$ cat src/rtl/btn_debounce_pkg.sv
// Shared constants and types for the 250 Hz push-button debouncer.
// Optional auto-repeat is enabled by defining BTN_DEBOUNCE_REPEAT_EN.
package btn_debounce_pkg;

  localparam int STABLE_TICKS_DEF = 5;
  localparam int HOLD_TICKS_DEF   = 125;
  localparam int REPEAT_TICKS_DEF = 25;
  localparam int CNT_W_DEF        = 8;

  // Per-channel event decided on a tick, registered into the pulse outputs.
  typedef enum logic [1:0] {
    EV_NONE    = 2'd0,
    EV_PRESS   = 2'd1,
    EV_RELEASE = 2'd2,
    EV_REPEAT  = 2'd3
  } btn_event_e;

  // True when a CNT_W-bit counter can hold every tick count the channel needs.
  function automatic bit cnt_fits(input int w, input int stable, input int hold,
                                  input int rpt);
    int max_v;
    max_v = stable;
    if (hold > max_v) max_v = hold;
    if (rpt > max_v) max_v = rpt;
    return (w < 31) && (max_v < (1 << w)) && (stable >= 1) && (rpt >= 1)
           && (rpt <= hold);
  endfunction

endpackage

$ cat src/rtl/btn_debounce_ch.sv
// One debounce channel: 2-flop synchronizer, stability counter, level and pulse
// registers. Auto-repeat hold counter exists only with BTN_DEBOUNCE_REPEAT_EN.
module btn_debounce_ch
  import btn_debounce_pkg::*;
#(
  parameter int STABLE_TICKS = STABLE_TICKS_DEF,
  parameter int CNT_W        = CNT_W_DEF,
  parameter int HOLD_TICKS   = HOLD_TICKS_DEF,
  parameter int REPEAT_TICKS = REPEAT_TICKS_DEF
) (
  input  logic clk_i,
  input  logic rst_ni,
  input  logic tick_i,
  input  logic btn_i,
  output logic level_o,
  output logic press_o,
  output logic release_o
);

  localparam logic [CNT_W-1:0] CNT_LAST = CNT_W'(STABLE_TICKS - 1);

  generate
    if (!cnt_fits(CNT_W, STABLE_TICKS, HOLD_TICKS, REPEAT_TICKS)) begin : g_bad_cfg
      $error("btn_debounce_ch: CNT_W too narrow or tick parameters illegal");
    end
  endgenerate

  logic             sync1_q, sync2_q;
  logic [CNT_W-1:0] cnt_q, cnt_d;
  logic             level_q, level_d;
  logic             press_q, release_q;
  btn_event_e       event_d;

`ifdef BTN_DEBOUNCE_REPEAT_EN
  localparam logic [CNT_W-1:0] HOLD_LAST   = CNT_W'(HOLD_TICKS - 1);
  localparam logic [CNT_W-1:0] REPEAT_BASE = CNT_W'(HOLD_TICKS - REPEAT_TICKS);
  logic [CNT_W-1:0] hold_q, hold_d;
`endif

  always_comb begin
    cnt_d   = cnt_q;
    level_d = level_q;
    event_d = EV_NONE;
    if (tick_i) begin
      if (sync2_q == level_q) begin
        cnt_d = '0;
      end else if (cnt_q == CNT_LAST) begin
        cnt_d   = '0;
        level_d = ~level_q;
        event_d = level_q ? EV_RELEASE : EV_PRESS;
      end else begin
        cnt_d = cnt_q + 1'b1;
      end
    end

`ifdef BTN_DEBOUNCE_REPEAT_EN
    // Hold count restarts at acceptance; after the first repeat it is rewound
    // so the next repeat lands REPEAT_TICKS later.
    hold_d = hold_q;
    if (!level_q) begin
      hold_d = '0;
    end else if (tick_i) begin
      if (hold_q == HOLD_LAST) begin
        hold_d = REPEAT_BASE;
        if (event_d == EV_NONE) event_d = EV_REPEAT;
      end else begin
        hold_d = hold_q + 1'b1;
      end
    end
`endif
  end

  always_ff @(posedge clk_i or negedge rst_ni) begin
    if (!rst_ni) begin
      sync1_q   <= 1'b0;
      sync2_q   <= 1'b0;
      cnt_q     <= '0;
      level_q   <= 1'b0;
      press_q   <= 1'b0;
      release_q <= 1'b0;
    end else begin
      sync1_q   <= btn_i;
      sync2_q   <= sync1_q;
      cnt_q     <= cnt_d;
      level_q   <= level_d;
      press_q   <= (event_d == EV_PRESS) || (event_d == EV_REPEAT);
      release_q <= (event_d == EV_RELEASE);
    end
  end

`ifdef BTN_DEBOUNCE_REPEAT_EN
  always_ff @(posedge clk_i or negedge rst_ni) begin
    if (!rst_ni) begin
      hold_q <= '0;
    end else begin
      hold_q <= hold_d;
    end
  end
`endif

  assign level_o   = level_q;
  assign press_o   = press_q;
  assign release_o = release_q;

endmodule

$ cat src/rtl/btn_debounce_250hz.sv
// N-channel push-button debouncer sampled on rising edges of CLK_250hz, which is
// edge-detected as data in the CLK domain. Auto-repeat via BTN_DEBOUNCE_REPEAT_EN.
module btn_debounce_250hz
  import btn_debounce_pkg::*;
#(
  parameter int N            = 4,
  parameter int STABLE_TICKS = STABLE_TICKS_DEF,
  parameter int CNT_W        = CNT_W_DEF,
  parameter int HOLD_TICKS   = HOLD_TICKS_DEF,
  parameter int REPEAT_TICKS = REPEAT_TICKS_DEF
) (
  input  logic         CLK,
  input  logic         RESET,
  input  logic         CLK_250hz,
  input  logic [N-1:0] BTN_IN,
  output logic [N-1:0] BTN_LEVEL,
  output logic [N-1:0] BTN_PRESS,
  output logic [N-1:0] BTN_RELEASE
);

  logic clk_q;
  logic tick;

  // Delay flop resets low, so a divider already high at reset release ticks once.
  always_ff @(posedge CLK or negedge RESET) begin
    if (!RESET) begin
      clk_q <= 1'b0;
    end else begin
      clk_q <= CLK_250hz;
    end
  end

  assign tick = CLK_250hz & ~clk_q;

  generate
    for (genvar gi = 0; gi < N; gi++) begin : g_ch
      btn_debounce_ch #(
        .STABLE_TICKS(STABLE_TICKS),
        .CNT_W       (CNT_W),
        .HOLD_TICKS  (HOLD_TICKS),
        .REPEAT_TICKS(REPEAT_TICKS)
      ) u_ch (
        .clk_i    (CLK),
        .rst_ni   (RESET),
        .tick_i   (tick),
        .btn_i    (BTN_IN[gi]),
        .level_o  (BTN_LEVEL[gi]),
        .press_o  (BTN_PRESS[gi]),
        .release_o(BTN_RELEASE[gi])
      );
    end
  endgenerate

endmodule

$ cat config.mk
export PLATFORM = ihp-sg13g2
export DESIGN_NAME = btn_debounce_250hz
export DESIGN_NICKNAME = d
export VERILOG_FILES = /design/src/rtl/btn_debounce_pkg.sv /design/src/rtl/btn_debounce_ch.sv /design/src/rtl/btn_debounce_250hz.sv
export SDC_FILE = /design/constraint.sdc
export NUM_CORES = 1
export LEC_CHECK = 0
export ABC_AREA = 0
export BUFFER_PORTS_ARGS = -buffer_cell sg13g2_buf_2
export CAP_MARGIN = 5
export CORE_UTILIZATION = 30
export CTS_CLUSTER_DIAMETER = 50
export DETAILED_ROUTE_END_ITERATION = 10
export SETUP_SLACK_MARGIN = 0.2
export SYNTH_ARGS = -nofsm -noshare
export SYNTH_HDL_FRONTEND = slang
export SYNTH_SLANG_ARGS = --single-unit
$ cat constraint.sdc
create_clock -name CLK -period 2.6 [get_ports CLK]
set_input_delay 0.52 -clock CLK [delete_from_list [all_inputs] [get_ports CLK]]
set_output_delay 0.52 -clock CLK [all_outputs]
set_load 0.01 [all_outputs]
$ cat ihp-sg13g2_excerpts/config.mk
# Some lines of ihp-sg13g2/config.mk
# A value set with ?= is a default, which the design's own settings replace.
export DONT_USE_CELLS += \
sg13g2_lgcp_1 \
sg13g2_sighold \
sg13g2_slgcp_1 \
sg13g2_dfrbp_2
export IO_PLACER_V ?= Metal2
export IO_PLACER_H ?= Metal3
export CORE_MARGIN ?= 17.5
export PLACE_DENSITY ?= 0.65
export MIN_ROUTING_LAYER    ?= Metal2
export MAX_ROUTING_LAYER    ?= Metal5
$ cat ihp-sg13g2_excerpts/tech.lef
# Some lines of ihp-sg13g2/lef/sg13g2_tech.lef
LAYER Metal2
  TYPE ROUTING ;
  DIRECTION VERTICAL ;
  PITCH 0.48 ;
  WIDTH 0.20 ;
END Metal2
LAYER Metal3
  TYPE ROUTING ;
  DIRECTION HORIZONTAL ;
  PITCH 0.42 ;
  WIDTH 0.20 ;
END Metal3
LAYER Metal4
  TYPE ROUTING ;
  DIRECTION VERTICAL ;
  PITCH 0.48 ;
  WIDTH 0.20 ;
END Metal4
LAYER Metal5
  TYPE ROUTING ;
  DIRECTION HORIZONTAL ;
  PITCH 0.42 ;
  WIDTH 0.20 ;
END Metal5
# Some lines of ihp-sg13g2/lef/sg13g2_stdcell.lef
SITE CoreSite
  CLASS CORE ;
  SIZE 0.48 BY 3.78 ;
END CoreSite
$ cat ihp-sg13g2_excerpts/setRC.tcl
# Some lines of ihp-sg13g2/setRC.tcl
# kohm/um and pF/um, for estimates until the routed wires are extracted.
set_layer_rc -layer Metal2 -resistance 2.53519E-03 -capacitance 1.69121E-04
set_layer_rc -layer Metal3 -resistance 1.54329E-03 -capacitance 1.82832E-04
set_layer_rc -layer Metal4 -resistance 6.31424E-04 -capacitance 1.66454E-04
set_layer_rc -layer Metal5 -resistance 6.84051E-04 -capacitance 8.57431E-05
set_wire_rc -signal -resistance 2.07259E-03 -capacitance 1.73072E-04
set_wire_rc -clock -resistance 2.48603E-03 -capacitance 1.44812E-04
$ cat ihp-sg13g2_excerpts/cells.lib
/* Parts of the Liberty data used for synthesis and timing (excerpt, values as in the source). It
   holds, for a selection of cell families, the type with the most total area after synthesis of the
   first run. Some cells of the worst setup path after layout of the first run are included. Some of
   that path's arcs have their delay table, with only the index points near the path's slews and
   loads. Of an arc's conditions, only those that set its delay on the path are kept. Other cells,
   attributes and tables are omitted. */
/* ihp-sg13g2/lib/sg13g2_stdcell_typ_1p20V_25C.lib */
library (sg13g2_stdcell_typ_1p20V_25C) {
  delay_model : table_lookup;
  capacitive_load_unit (1,pf);
  leakage_power_unit : "1pW";
  time_unit : "1ns";
  voltage_unit : "1V";
  input_threshold_pct_fall : 50;
  input_threshold_pct_rise : 50;
  nom_temperature : 25;
  nom_voltage : 1.2;
  output_threshold_pct_fall : 50;
  output_threshold_pct_rise : 50;
  slew_lower_threshold_pct_fall : 20;
  slew_lower_threshold_pct_rise : 20;
  slew_upper_threshold_pct_fall : 80;
  slew_upper_threshold_pct_rise : 80;
  operating_conditions (sg13g2_stdcell_typ_1p20V_25C) {
    process : 1;
    temperature : 25;
    voltage : 1.2;
  }
  lu_table_template (TIMING_DELAY_7x7ds1) {
    variable_1 : input_net_transition;
    variable_2 : total_output_net_capacitance;
  }
  cell (sg13g2_buf_1) {
    area : 7.2576;
    pin (X) {
      direction : "output";
      function : "A";
      timing () {
        related_pin : "A";
        timing_sense : positive_unate;
        timing_type : combinational;
        cell_rise (TIMING_DELAY_7x7ds1) {
          index_1 ("0.0186, 0.0966, 0.174, 0.3294, 0.6408");
          index_2 ("0.0234, 0.039");
          values ( \
            "0.115315, 0.158891", \
            "0.149228, 0.192875", \
            "0.170779, 0.214343", \
            "0.202704, 0.246186", \
            "0.249008, 0.292117" \
          );
        }
      }
    }
    pin (A) {
      direction : "input";
      capacitance : 0.00226339;
    }
  }
  cell (sg13g2_buf_2) {
    area : 9.072;
    pin (X) {
      direction : "output";
      function : "A";
      timing () {
        related_pin : "A";
        timing_sense : positive_unate;
        timing_type : combinational;
        cell_rise (TIMING_DELAY_7x7ds1) {
          index_1 ("0.0186, 0.0966");
          index_2 ("0.001, 0.0468");
          values ( \
            "0.0560683, 0.126202", \
            "0.0935084, 0.164723" \
          );
        }
      }
    }
    pin (A) {
      direction : "input";
      capacitance : 0.00261926;
    }
  }
  cell (sg13g2_dfrbpq_1) {
    area : 48.9888;
    cell_leakage_power : 510.516;
    pin (Q) {
      direction : "output";
      function : "IQ";
    }
    pin (CLK) {
      direction : "input";
      capacitance : 0.00276968;
    }
    pin (D) {
      direction : "input";
      capacitance : 0.00141962;
    }
    pin (RESET_B) {
      direction : "input";
      capacitance : 0.00508666;
    }
    ff (IQ,IQN) {
      clear : "RESET_B'";
      clocked_on : "CLK";
      next_state : "D";
    }
  }
  cell (sg13g2_nand4_1) {
    area : 10.8864;
    pin (Y) {
      direction : "output";
      function : "!(A*B*C*D)";
      timing () {
        related_pin : "C";
        timing_sense : negative_unate;
        timing_type : combinational;
        cell_fall (TIMING_DELAY_7x7ds1) {
          index_1 ("0.0186, 0.0966, 0.174, 0.3294");
          index_2 ("0.001, 0.0234");
          values ( \
            "0.0791897, 0.257114", \
            "0.10484, 0.287102", \
            "0.122763, 0.31317", \
            "0.149237, 0.359991" \
          );
        }
      }
    }
    pin (A) {
      direction : "input";
      capacitance : 0.00287103;
    }
    pin (B) {
      direction : "input";
      capacitance : 0.00301034;
    }
    pin (C) {
      direction : "input";
      capacitance : 0.00302907;
    }
    pin (D) {
      direction : "input";
      capacitance : 0.00299934;
    }
  }
  cell (sg13g2_nor2_1) {
    area : 7.2576;
    cell_leakage_power : 82.9235;
    pin (Y) {
      direction : "output";
      function : "!(A+B)";
      timing () {
        related_pin : "B";
        timing_sense : negative_unate;
        timing_type : combinational;
        cell_rise (TIMING_DELAY_7x7ds1) {
          index_1 ("0.0186, 0.0966, 0.174");
          index_2 ("0.001, 0.0234, 0.039");
          values ( \
            "0.0354437, 0.167884, 0.257977", \
            "0.0583183, 0.203188, 0.293381", \
            "0.0706742, 0.236449, 0.327929" \
          );
        }
      }
    }
    pin (A) {
      direction : "input";
      capacitance : 0.00304068;
    }
    pin (B) {
      direction : "input";
      capacitance : 0.00291906;
    }
  }
  cell (sg13g2_nor2b_1) {
    area : 9.072;
    pin (Y) {
      direction : "output";
      function : "!(A+!B_N)";
      timing () {
        related_pin : "B_N";
        timing_sense : positive_unate;
        timing_type : combinational;
        cell_rise (TIMING_DELAY_7x7ds1) {
          index_1 ("0.0186, 0.0966, 0.174");
          index_2 ("0.001, 0.0234, 0.039");
          values ( \
            "0.0718906, 0.203199, 0.292994", \
            "0.105429, 0.236985, 0.327056", \
            "0.126989, 0.258726, 0.348764" \
          );
        }
      }
    }
    pin (A) {
      direction : "input";
      capacitance : 0.00292348;
    }
    pin (B_N) {
      direction : "input";
      capacitance : 0.00226593;
    }
  }
  cell (sg13g2_xor2_1) {
    area : 14.5152;
    cell_leakage_power : 184.817;
    pin (X) {
      direction : "output";
      function : "(A^B)";
      timing () {
        related_pin : "B";
        timing_sense : positive_unate;
        timing_type : combinational;
        when : "!A";
        cell_fall (TIMING_DELAY_7x7ds1) {
          index_1 ("0.0186, 0.0966, 0.174");
          index_2 ("0.001, 0.0234");
          values ( \
            "0.0809645, 0.141876", \
            "0.112178, 0.174534", \
            "0.133433, 0.197358" \
          );
        }
      }
    }
    pin (A) {
      direction : "input";
      capacitance : 0.00574527;
    }
    pin (B) {
      direction : "input";
      capacitance : 0.00513561;
    }
  }
}
; ---- Word level (Yosys, flattened, before mapping)
; Index checks and enable logic that the tools add are counted.
[classes]
n_addsub = 4
n_eq_ne = 20
muxes = 24
bitwise_logic = 10
n_reduce_logical = 8
[ops]
columns = operator, n
row1 = 8-bit 2-to-1 mux, 8
row2 = 8-bit by 1-bit adder with 8-bit output (second input constant), 4
row3 = 8-bit by 3-bit equality test with 1-bit output (second input constant), 4
row4 = 2-bit 2-to-1 mux, 16
row5 = 2-bit equality test (second input constant), 8
row6 = 3-bit AND reduction, 4
row7 = 1-bit inverter, 9
row8 = 2-bit by 1-bit equality test with 1-bit output (second input constant), 4
row9 = 1-bit equality test, 4
row10 = 1-bit logical OR, 4
row11 = 1-bit AND, 1
[totals]
ff_bits = 53
input_bits = 7
out_inout_bits = 12
wordCells = 91

; ---- Longest topological paths before layout
; Gate-level depths: netlist of the first run.
[depth]
depth_word = 6
depth_mapped = 6
mapped_depth_nobuf = 4

; ---- Modules after synthesis
; A second synthesis of the first run with hierarchy kept.
[hier_totals]
cells_unflattened = 210
area_unflattened_um2 = 4256.4
[modules_own_cells]
columns = mod, instances, cells_per_inst, area_per_inst_um2
row1 = btn_debounce_ch, 4, 52, 1048.7
row2 = btn_debounce_250hz, 1, 2, 61.7

; ---- Least setup slack after synthesis of the first run
; Ideal clock, no wire load.
[synth_path]
path_type = in2reg
startpoint = input port CLK_250hz
endpoint = register g_ch[0].u_ch.cnt_q[3]
setup_time_ps = 122
t_arrival_ps = 1082
t_required_ps = 2478
setup_slack_ps = 1396
path_stages = 6
n_path_buf = 2
cell_sequence = nor2b_1 -> buf_2 -> buf_2 -> nand3_1 -> xor2_1 -> nor2_1
[synth_via]
elab_chain_cells = 1
[synth_lines]
columns = item, line
row1 = start: declaration, btn_debounce_250hz.sv:14  ; input logic CLK_250hz,
row2 = 1-bit AND, btn_debounce_250hz.sv:33  ; assign tick = CLK_250hz & ~clk_q;
row3 = end signal: assignment, btn_debounce_ch.sv:84  ; cnt_q <= cnt_d;
row4 = end: declaration, btn_debounce_ch.sv:29  ; logic [CNT_W-1:0] cnt_q, cnt_d;
; Every way passes these cells.
; A chain may end at the register's enable or synchronous reset.

; ---- Final worst setup path of the first run
[layout_path]
startpoint = input port CLK_250hz
endpoint = register g_ch[3].u_ch.cnt_q[4]
[layout_via]
elab_chain_cells = 1
[layout_lines]
columns = item, line
row1 = 1-bit AND, btn_debounce_250hz.sv:33
row2 = end signal: assignment, btn_debounce_ch.sv:84
row3 = end: declaration, btn_debounce_ch.sv:29
; Every way passes these cells.

; ---- Cells and area after synthesis of the first run, for the excerpt's cell types
[synth_cells_by_type]
columns = cell_type, n, area_um2
row1 = dfrbpq_1, 53, 2596.4
row2 = nor2_1, 24, 174.2
row3 = xor2_1, 12, 174.2
row4 = buf_1, 13, 94.3
row5 = nand4_1, 7, 76.2
row6 = buf_2, 6, 54.4
row7 = nor2b_1, 2, 18.1
row8 = types not in the excerpt (22), 125, 1308.1
row9 = all cells, 242, 4496.0

; ---- Slew, load and delay along the final worst setup path of the first run
; Extracted parasitics: loads include the wires, and delays are computed at the effective capacitance, not at the whole load.
[layout_launch]
path_type = in2reg
port_arrival_ns = 0.5200
[layout_arcs]
columns = cell_type, pins, edge_in_out, wire_delay_in_ns, in_slew_ns, fanout, load_pF, arc_delay_ns, t_out_ns
row1 = buf_2, A to X, rise to rise, 0.0001, 0.0001, 3, 0.0083, 0.0583, 0.5784
row2 = nor2b_1, B_N to Y, rise to rise, 0.0000, 0.0274, 7, 0.0313, 0.2522, 0.8306
row3 = buf_1, A to X, rise to rise, 0.0005, 0.2684, 6, 0.0286, 0.2045, 1.0356
row4 = buf_1, A to X, rise to rise, 0.0003, 0.1236, 7, 0.0299, 0.1748, 1.2107
row5 = nand4_1, C to Y, rise to fall, 0.0002, 0.1278, 1, 0.0063, 0.1562, 1.3671
row6 = xor2_1, B to X, fall to fall, 0.0001, 0.1142, 1, 0.0040, 0.1255, 1.4926
row7 = nor2_1, B to Y, fall to rise, 0.0000, 0.0597, 1, 0.0018, 0.0523, 1.5450
[layout_path_end]
t_arrival_ns = 1.5450
t_required_ns = 2.7165
setup_slack_ns = 1.1715

==> results of run 1 <==
flip-flops by register name, summed over array words and instances (netlist names):
name                 cells
clk_q                    1
g_ch.u_ch.cnt_q         32
g_ch.u_ch.level_o        4
g_ch.u_ch.press_o        4
g_ch.u_ch.release_o      4
g_ch.u_ch.sync1_q        4
g_ch.u_ch.sync2_q        4
synthesized netlist by cell type:
cell type	count	area [um^2]
a21o_1	2	25.40
a21oi_1	5	45.36
a221oi_1	3	43.55
a22oi_1	1	10.85
and2_1	4	36.29
and3_1	1	12.70
and4_1	1	14.52
buf_1	13	94.35
buf_2	6	54.43
dfrbpq_1	53	2596
inv_1	11	59.88
mux2_1	4	72.58
nand2_1	14	101.6
nand2_2	3	32.66
nand2b_1	7	63.50
nand3_1	8	72.58
nand3b_1	9	114.3
nand4_1	7	76.20
nor2_1	24	174.2
nor2b_1	2	18.14
nor3_1	17	154.2
nor3_2	1	16.33
nor4_1	3	32.66
nor4_2	3	65.32
o21ai_1	13	117.9
or3_1	1	12.70
or4_1	4	58.06
xnor2_1	10	145.2
xor2_1	12	174.2
layer usage:
metal / up-vias / GRT usage / share of wire
Metal1: 914 / - / -
Metal2: 739 / 0.09396 / 0.57
Metal3: 44 / 0.05247 / 0.40
Metal4: 0 / 0 / 0.034
Metal5: - / 0 / 0
layout make-up:
class | instances | area (um^2)
Timing Repair Buffer | 33 | 272.2
Sequential cell | 53 | 2596
Fill cell | 954 | 9981
Multi-Input combinational cell | 159 | 1691
Clock inverter | 3 | 16.33
Inverter | 11 | 59.88
Clock buffer | 9 | 130.6
cells by family after synthesis:
logic type                after synthesis  share of synthesized area
xor gates and xnor gates               22                    0.07103
and+or+nand+nor                       109                     0.2349
AOI/OAI and AO/OA                      24                    0.05407
muxes                                   4                    0.01614
DFF                                    53                     0.5775
buffers and inverters                  30                    0.04641
per-stage QoR:
| stage | util | setup WS (ns) |
|---|---|---|
| 2_1_floorplan | - | 1.396 |
| 3_3_place_gp | 0.3132 | 0.9934 |
| 3_5_place_dp | 0.3132 | 0.9259 |
| 4_1_cts | 0.3232 | 1.178 |
| 5_1_grt | 0.3232 | 1.033 |
| 6_report | 0.3232 | 1.172 |
worst max-delay path, delay by kind of cell:
kind	cells	cell delay, ns
simple gates	3	0.46
buf+inv	3	0.43
xor+xnor	1	0.13
power breakdown:
| group | switching, mW | internal (mW) |
|---|---|---|
| registers | 0.113 | 1.28 |
| logic | 0.148 | 0.140 |
| clock network | 0.171 | 0.131 |
path summary, 6_finish.rpt:
check / start / endpoint / slack (ns) / cells after the start
min in group asynchronous: RESET / g_ch[2].u_ch.cnt_q[2] / 0.50 / 1
hold / removal: g_ch[2].u_ch.sync1_q / g_ch[2].u_ch.sync2_q / 0.20 / 0
hold reg to reg: g_ch[2].u_ch.sync1_q / g_ch[2].u_ch.sync2_q / 0.20 / 0
setup reg to reg: clk_q / g_ch[3].u_ch.cnt_q[4] / 1.37 / 6
setup / recovery: CLK_250hz / g_ch[3].u_ch.cnt_q[4] / 1.17 / 7
max in group asynchronous: RESET / g_ch[3].u_ch.cnt_q[6] / 1.55 / 3
==> impl_metrics.py, run 1 <==
metrics = {
    "outcome": {
        "status": "completed",
    },
    "placed_design": {
        "dpl-instance-area_um2": 4619,
        "dpl.cell_count": 256,
        "gp_congestion": 0.4599,
        "dp_hpwl_mm": 4.370,
        "port_buffers": 18,
    },
    "sta": {
        "tightest_slew_ns": 0.2799,
        "drv_fanout": 0,
        "setup_viol": 0,
        "whs_ns": 0.1977,
        "grt_setup_unrepaired": "false",
        "skew_ns": 0.003908,
        "drv_slew": 0,
        "setup_tns_ns": 0,
        "hold_violations": 0,
        "clock.fmax_ghz": 0.7001,
        "min_period_over_period": 0.5494,
        "period_needed_ns": 1.428,
        "relSlewSlack": 0.8884,
    },
    "clock_tree": {
        "clk_pin_slew_ns": 0.05,
        "cts-root-buf": "buf_4",
        "cts_setup_buffers": 0,
        "holdBufCountCts": 0,
        "cts_tree": "done",
        "clock_path_buffers": 2,
        "cts_made_buffers": 9,
        "h-tree-depth": 3,
        "cts.sinks": 53,
        "clk_latency_ns": 0.24,
        "ctsResizeCount": 0,
    },
    "detailed_routing": {
        "antenna_left": 0,
        "firstDrtPassIters": 4,
        "routedWlPerCell_um": 22.57,
        "wl_metal3_mm": 2.405,
        "dr.first_iter.drc_count": 169,
        "route.detailed.drc": 0,
        "viasPerCell": 6.332,
        "wl_mm": 6.049,
        "vias": 1697,
        "route.metal4.wl_um": 206,
        "wl_metal2_mm": 3.436,
    },
    "floorplan": {
        "die_h_um": 157.4,
        "die-width_um": 157.4,
        "start_util": 0.3049,
        "die_area_um2": 24780,
        "coreArea_um2": 14750,
        "io_pins": 19,
        "well_tap_count": 0,
        "placementRows": 32,
    },
    "yosys": {
        "synth_nets": 249,
        "ys_seq_elements": 53,
        "synth_area_per_cell_um2": 18.58,
        "yosys_warnings": 1,
        "yosysSeqAreaShare": 0.5775,
        "synth.distinct_cells": 29,
        "synthCells": 242,
        "synth_area_um2": 4496,
    },
    "power": {
        "vdd_drop_max_mv": 3.059,
        "p_leak_nw": 641.5,
        "p_total_mw": 1.986,
        "p_per_area_nw_per_um2": 416.7,
    },
    "critical_path": {
        "worstPathArrival_ns": 1.54,
        "worstPathRequired_ns": 2.72,
        "cp_slowest_stage_delay_ns": 0.25,
        "path_max_fanout": 7,
        "cp_slowest_cell": "nor2b_1",
        "start_kind": "input port",
        "path_cells": "buf_2, nor2b_1, buf_1, buf_1, nand4_1, xor2_1, nor2_1",
        "crit_path_frequent_cell": "buf_1",
        "end_kind": "flop",
        "worstSetupPathType": "input port to flop",
    },
    "grt": {
        "grt_use_total": 0.03544,
        "grt_max_degree": 9,
        "grt_pass1_wl_mm": 9.784,
        "overflow": 0,
        "first_global_vias": 1662,
        "antenna_found_initial": 0,
    },
    "final_layout": {
        "final-instance-count-excl-fill": 268,
        "layout.nets": 274,
        "layout.cells.most_common_list": "dfrbpq_1, nor2_1, buf_2",
        "antenna_cells": 0,
        "syn2layout_area_growth_pct": 6.013,
        "stdcell_area_um2": 4766,
        "final_common_cell": "dfrbpq_1",
        "drive_gt1_frac": 0.1269,
    },
    "hold_path": {
        "hold_class": "flop to flop",
    },
    "job": {
        "drv_cap": 0,
    },
}
Note: power is estimated with default switching activity, not from simulation.
==> run 2, diff against run 1 <==
- ABC_AREA: 0 -> 1
- clock period: 2.6 -> 1.4 ns (I/O delays scaled with it)
==> run 2 against run 1 <==
Compared with the run above:
- non-clock buffer count is 5 higher
- register-to-register slack worse by 1.1 ns
- routed wire length is 2.0% lower
- area after synthesis is 5.2% lower
- sequential power is 80% higher
- power is 78% higher
- hold slack worse by 0.065 ns
- clock power is 84% higher
==> impl_metrics.py, run 2 <==
metrics = {
    "critical_path": {
        "worstSetupPathType": "flop to flop",
        "end_kind": "flop",
        "worstPathArrival_ns": 1.21,
        "path_max_fanout": 5,
        "start_kind": "flop",
        "worstPathRequired_ns": 1.51,
    },
    "floorplan": {
        "die_h_um": 154.2,
        "well_tap_count": 0,
        "coreArea_um2": 13890,
        "die-width_um": 154.2,
        "die_area_um2": 23770,
        "placementRows": 31,
        "io_pins": 19,
        "start_util": 0.3066,
    },
    "detailed_routing": {
        "antenna_left": 0,
        "routedWlPerCell_um": 20.81,
        "route.detailed.drc": 0,
        "firstDrtPassIters": 4,
        "wl_mm": 5.930,
        "viasPerCell": 6.007,
        "dr.first_iter.drc_count": 88,
        "vias": 1712,
    },
    "grt": {
        "grt_use_total": 0.03656,
        "first_global_vias": 1780,
        "overflow": 0,
        "grt_pass1_wl_mm": 9.979,
        "antenna_found_initial": 0,
        "grt_max_degree": 9,
    },
    "clock_tree": {
        "cts_tree": "done",
        "clk_latency_ns": 0.23,
        "clk_pin_slew_ns": 0.05,
        "h-tree-depth": 3,
        "cts-root-buf": "buf_4",
        "cts_made_buffers": 9,
        "clock_path_buffers": 2,
        "cts.sinks": 53,
    },
    "yosys": {
        "synth_nets": 258,
        "synth_top_area_share": 0.6095,
        "synth_area_per_cell_um2": 16.97,
        "synth_top_area_cell": "dfrbpq_1",
        "yosys_warnings": 1,
        "synth_area_um2": 4260,
        "synth.area.top_cells": "dfrbpq_1, nor2_1, nor3_1, inv_1, nand2_1",
        "synth_most_common_cell": "dfrbpq_1",
        "synth.distinct_cells": 26,
        "synthTopCellsByCount": "dfrbpq_1, nor2_1, inv_1",
        "synthCells": 251,
        "ys_seq_elements": 53,
        "yosysSeqAreaShare": 0.6095,
        "synth_flop_cell": "dfrbpq_1",
    },
    "sta": {
        "skew_ns": 0.003290,
        "drv_fanout": 0,
        "min_period_over_period": 0.7810,
        "period_needed_ns": 1.093,
        "tightest_slew_ns": 0.2115,
        "drv_slew": 0,
        "relSlewSlack": 0.9157,
        "setup_tns_ns": 0,
        "hold_violations": 0,
        "clock.fmax_ghz": 0.9146,
        "grt_setup_unrepaired": "false",
        "setup_viol": 0,
    },
    "final_layout": {
        "layout.cells.most_common_list": "dfrbpq_1, nor2_1, inv_1",
        "multiInputGateArea_um2": 1374,
        "regMostFlops": "g_ch.u_ch.cnt_q",
        "antenna_cells": 0,
        "final_common_cell": "dfrbpq_1",
        "syn2layout_area_growth_pct": 8.220,
        "layout.nets": 291,
        "drive_gt1_frac": 0.1474,
        "largest_register_ff_count": 32,
        "ff_latch_area_um2": 2596,
        "stdcell_area_um2": 4610,
        "fillers": 900,
    },
    "power": {
        "p_per_area_nw_per_um2": 768.9,
        "p_leak_nw": 596.0,
        "vdd_drop_max_mv": 13.31,
        "p_total_mw": 3.545,
    },
    "placed_design": {
        "gp_congestion": 0.4747,
        "dp_hpwl_mm": 4.417,
        "port_buffers": 18,
        "dpl-instance-area_um2": 4424,
    },
    "hold_path": {
        "hold_class": "input port to flop",
    },
    "outcome": {
        "status": "completed",
    },
    "job": {
        "drv_cap": 0,
    },
}
## run 2: changes by cell type in the layout (fill, tap and decap cells not counted), sizes merged, moves of 5 or more
cell	before	now
nor2	24	42
xor2	12	0
o21ai	13	7
nor3	18	23
nand3b	9	0
a21oi	5	12
xnor2	10	4
buf	42	47
inv	14	35
## run 2: logic make-up after synthesis
family	Yosys count	synth area share
AOI/OAI and AO/OA	23	0.05238
xor gates and xnor gates	4	0.01363
buffers and inverters	48	0.07070
DFF	53	0.6095
muxes	1	0.004259
and+or+nand+nor	122	0.2496
## run 2: stage by stage
step / hold slack (ns) / setup WS, ns / instances / util
global placement: 0.1846 / 0.1898 / 269 / 0.3184
global route: 0.09990 / 0.2086 / 285 / 0.3319
floorplan: 0.1836 / 0.3250 / 251 / -
finish: 0.1323 / 0.3066 / 285 / 0.3319
detailed placement: 0.1842 / 0.1452 / 269 / 0.3184
CTS: 0.1152 / 0.2756 / 281 / 0.3290
## run 2: per-layer routing
metal | track usage | up-vias | routed length, um
Metal4 | 0 | 2 | 99
Metal2 | 0.08770 | 767 | 3035
Metal1 | - | 920 | -
Metal5 | 0 | - | 12
Metal3 | 0.06147 | 23 | 2782
## run 2: critical path, cell delays in order, from the launching register on
cell and delay [ns]:
dfrbpq_1 0.22, nand2_1 0.10, nor2_2 0.09, nand3_1 0.16, nor3_2 0.18, nand2_2 0.09
nand2b_1 0.05, nor2b_2 0.09
## run 2: power breakdown
group          internal, mW  switching [mW]  total (mW)
sequential             2.39           0.134        2.52
combinational         0.196           0.270       0.467
clock                 0.244           0.313       0.557
total                  2.83           0.718        3.55
## run 2: worst paths after layout
check	slack, ns	from	cells past startpoint	to
max in group asynchronous	0.71	RESET	3	g_ch[3].u_ch.cnt_q[6]
hold / removal	0.13	BTN_IN[2]	1	g_ch[2].u_ch.sync1_q
min in group asynchronous	0.28	RESET	1	g_ch[0].u_ch.cnt_q[3]
setup / recovery	0.31	g_ch[0].u_ch.cnt_q[0]	7	g_ch[0].u_ch.cnt_q[7]
hold reg to reg	0.20	g_ch[2].u_ch.sync1_q	0	g_ch[2].u_ch.sync2_q
setup reg to reg	0.31	g_ch[0].u_ch.cnt_q[0]	7	g_ch[0].u_ch.cnt_q[7]
## run 2: layout make-up
type | count | share of cell area
flip-flops and latches | 53 | 0.5632
multi-input cells | 150 | 0.2979
repair buffers | 38 | 0.06848
inverters | 32 | 0.03857
clock buffers | 9 | 0.02834
clock inverters | 3 | 0.003542
## run 2: what timing repair did
action / in CTS / in global routing
setup buffers: 0 / 4
endpoints found under the hold margin: 0 / 0
endpoints found under the setup margin: 0 / 2
gates resized for setup: 0 / 2
hold buffers: 0 / 0
==> run 3, diff against run 2 <==
- clock period: 1.4 -> 0.9 ns (I/O delays scaled with it)
==> run 3 against run 2 <==
Compared with the run above:
- the run now ends with negative setup slack unresolved
- critical path depth is the same
- first-iteration DRC count rose by 47%
- via count up 11%
- sequential power up 58%
- clock power up 70%
- setup slack worse by 0.42 ns
- largest cell class unchanged
- largest power group unchanged
- highest routed layer is now Metal4
==> impl_metrics.py, run 3 (same netlist as run 2, synthesis figures left out) <==
metrics = {
    "outcome": {
        "status": "finished, violations left",
        "violations": "negative setup slack",
    },
    "sta": {
        "setup_viol": 27,
        "clock.fmax_ghz": 0.9861,
        "drv_fanout": 0,
        "tightest_slew_ns": 0.1830,
        "min_period_over_period": 1.127,
        "skew_ns": 0.005710,
        "period_needed_ns": 1.014,
        "drv_slew": 0,
        "relSlewSlack": 0.9270,
        "grt_setup_unrepaired": "true",
        "hold_violations": 0,
        "fin_ws_ns": -0.1141,
    },
    "grt": {
        "overflow": 0,
        "antenna_found_initial": 0,
        "first_global_vias": 1985,
        "grt_max_degree": 9,
        "grt_pass1_wl_mm": 11.64,
        "grt_use_total": 0.04290,
    },
    "placed_design": {
        "port_buffers": 18,
        "dp_hpwl_mm": 4.851,
        "dpl-instance-area_um2": 4823,
        "gp_congestion": 0.4713,
        "dpl.cell_count": 311,
    },
    "clock_tree": {
        "h-tree-depth": 3,
        "cts-root-buf": "buf_4",
        "cts_tree": "done",
        "clk_pin_slew_ns": 0.05,
        "clk_latency_ns": 0.24,
        "cts.sinks": 53,
        "cts_made_buffers": 9,
        "clock_path_buffers": 2,
    },
    "detailed_routing": {
        "route.metal4.wl_um": 127,
        "viasPerCell": 5.436,
        "route.detailed.drc": 0,
        "vias": 1897,
        "routedWlPerCell_um": 21.46,
        "dr.first_iter.drc_count": 129,
        "firstDrtPassIters": 4,
        "wl_metal2_mm": 4.386,
        "wl_metal3_mm": 2.975,
        "antenna_left": 0,
        "wl_mm": 7.489,
    },
    "hold_path": {
        "worstHoldPathCells": 1,
        "hold_end": "clk_q",
        "min_from": "CLK_250hz",
        "hold_class": "input port to flop",
    },
    "power": {
        "p_total_mw": 6.428,
        "p_per_area_nw_per_um2": 1092,
        "vdd_drop_max_mv": 12.54,
        "p_leak_nw": 538.6,
    },
    "floorplan": {
        "die_h_um": 154.2,
        "io_pins": 19,
        "die_area_um2": 23770,
        "start_util": 0.3066,
        "die-width_um": 154.2,
        "well_tap_count": 0,
        "placementRows": 31,
        "coreArea_um2": 13890,
    },
    "critical_path": {
        "cp_slowest_stage_delay_ns": 0.21,
        "start_kind": "flop",
        "worstPathArrival_ns": 1.14,
        "end_kind": "flop",
        "worstSetupPathType": "flop to flop",
        "r2r-start": "g_ch[0].u_ch.cnt_q[0]",
        "rr_endpoint": "g_ch[0].u_ch.cnt_q[7]",
        "path_max_fanout": 3,
        "cp_slowest_cell": "dfrbpq_1",
        "worstPathRequired_ns": 1.02,
        "path_cells": "nand2_1, nor2_2, nand3_1, nor3_2, nand2_2, nand2b_1, nor2b_2",
        "rr_worst_depth": 7,
        "r2r_slack_ns": -0.11,
    },
    "final_layout": {
        "largest_register_ff_count": 32,
        "multiInputGateArea_um2": 1744,
        "fillers": 846,
        "ff_latch_area_um2": 2615,
        "final-instance-count-excl-fill": 349,
        "regMostFlops": "g_ch.u_ch.cnt_q",
        "layout.nets": 351,
        "final_common_cell": "buf_1",
        "syn2layout_area_growth_pct": 38.20,
        "stdcell_area_um2": 5888,
        "drive_gt1_frac": 0.4384,
        "layout.cells.most_common_list": "buf_1, dfrbpq_1, buf_2",
        "antenna_cells": 0,
    },
    "job": {
        "drv_cap": 0,
    },
}
==> run 3: cell types whose count changed in the layout (fill, tap and decap cells not counted), moves of 10 or more <==
cell      delta
nor2_1      -23
dfrbpq_1    -10
buf_1       +30
buf_2       +12
buf_8       +13
nor3_2      +18
dfrbpq_2    +10
nor3_1      -18
nor2_2      +23
==> run 3: critical path: cells and delay by family, from the launching register on <==
kind	cells	cell delay, ns
DFF	1	0.21
and+or+nand+nor	7	0.70
==> run 3: power breakdown <==
part | internal, mW | switching (mW) | total [mW]
sequential | 3.75 | 0.230 | 3.98
combinational | 0.775 | 0.724 | 1.50
clock | 0.429 | 0.519 | 0.948
total | 4.95 | 1.47 | 6.43
==> run 3: final cells by class <==
class | count | share of cell area
clock inverter | 3 | 0.002773
sequential | 53 | 0.4441
inverter | 32 | 0.03451
multi-input combinational | 150 | 0.2961
timing repair buffer | 98 | 0.1954
clock buffer | 13 | 0.02712
==> run 3: stage by stage <==
step | worst slack, ns | hold WS, ns | setup TNS (ns) | util
after floorplan | -0.08024 | 0.1836 | -0.1242 | -
after global placement | -0.09239 | 0.1849 | -1.706 | 0.3471
after detailed placement | -0.1289 | 0.1842 | -2.668 | 0.3471
after CTS | -0.06531 | 0.006170 | -0.8284 | 0.3958
after global routing | -0.1965 | 0.005932 | -4.237 | 0.4238
final | -0.1141 | 0.03588 | -1.041 | 0.4238
==> run 3: per-layer routing <==
| metal | track usage | part of all wire | up-vias |
|---|---|---|---|
| Metal1 | - | - | 1046 |
| Metal5 | 0 | 0 | - |
| Metal3 | 0.06648 | 0.40 | 26 |
| Metal2 | 0.1093 | 0.59 | 825 |
| Metal4 | 0.0009658 | 0.017 | 0 |
==> run 3: how the worst max path moves through the flow <==
| stage | to | startpoint | slack, ns |
|---|---|---|---|
| 2_1_floorplan | g_ch[0].u_ch.cnt_q[7] | clk_q | -0.08 |
| 3_3_place_gp | g_ch[0].u_ch.cnt_q[6] | CLK_250hz | -0.09 |
| 3_5_place_dp | g_ch[2].u_ch.level_o | CLK_250hz | -0.13 |
| 4_1_cts | g_ch[0].u_ch.cnt_q[7] | clk_q | -0.07 |
| 5_1_grt | g_ch[0].u_ch.cnt_q[7] | g_ch[0].u_ch.cnt_q[0] | -0.20 |
| 6_report | g_ch[0].u_ch.cnt_q[7] | g_ch[0].u_ch.cnt_q[0] | -0.11 |
==> run 3: repair_timing <==
action,4_1_cts,5_1_grt
setup endpoints to repair,50,56
setup buffers,12,6
hold endpoints to repair,0,4
hold buffers,0,4
resized for setup,62,52
pin swaps,16,23
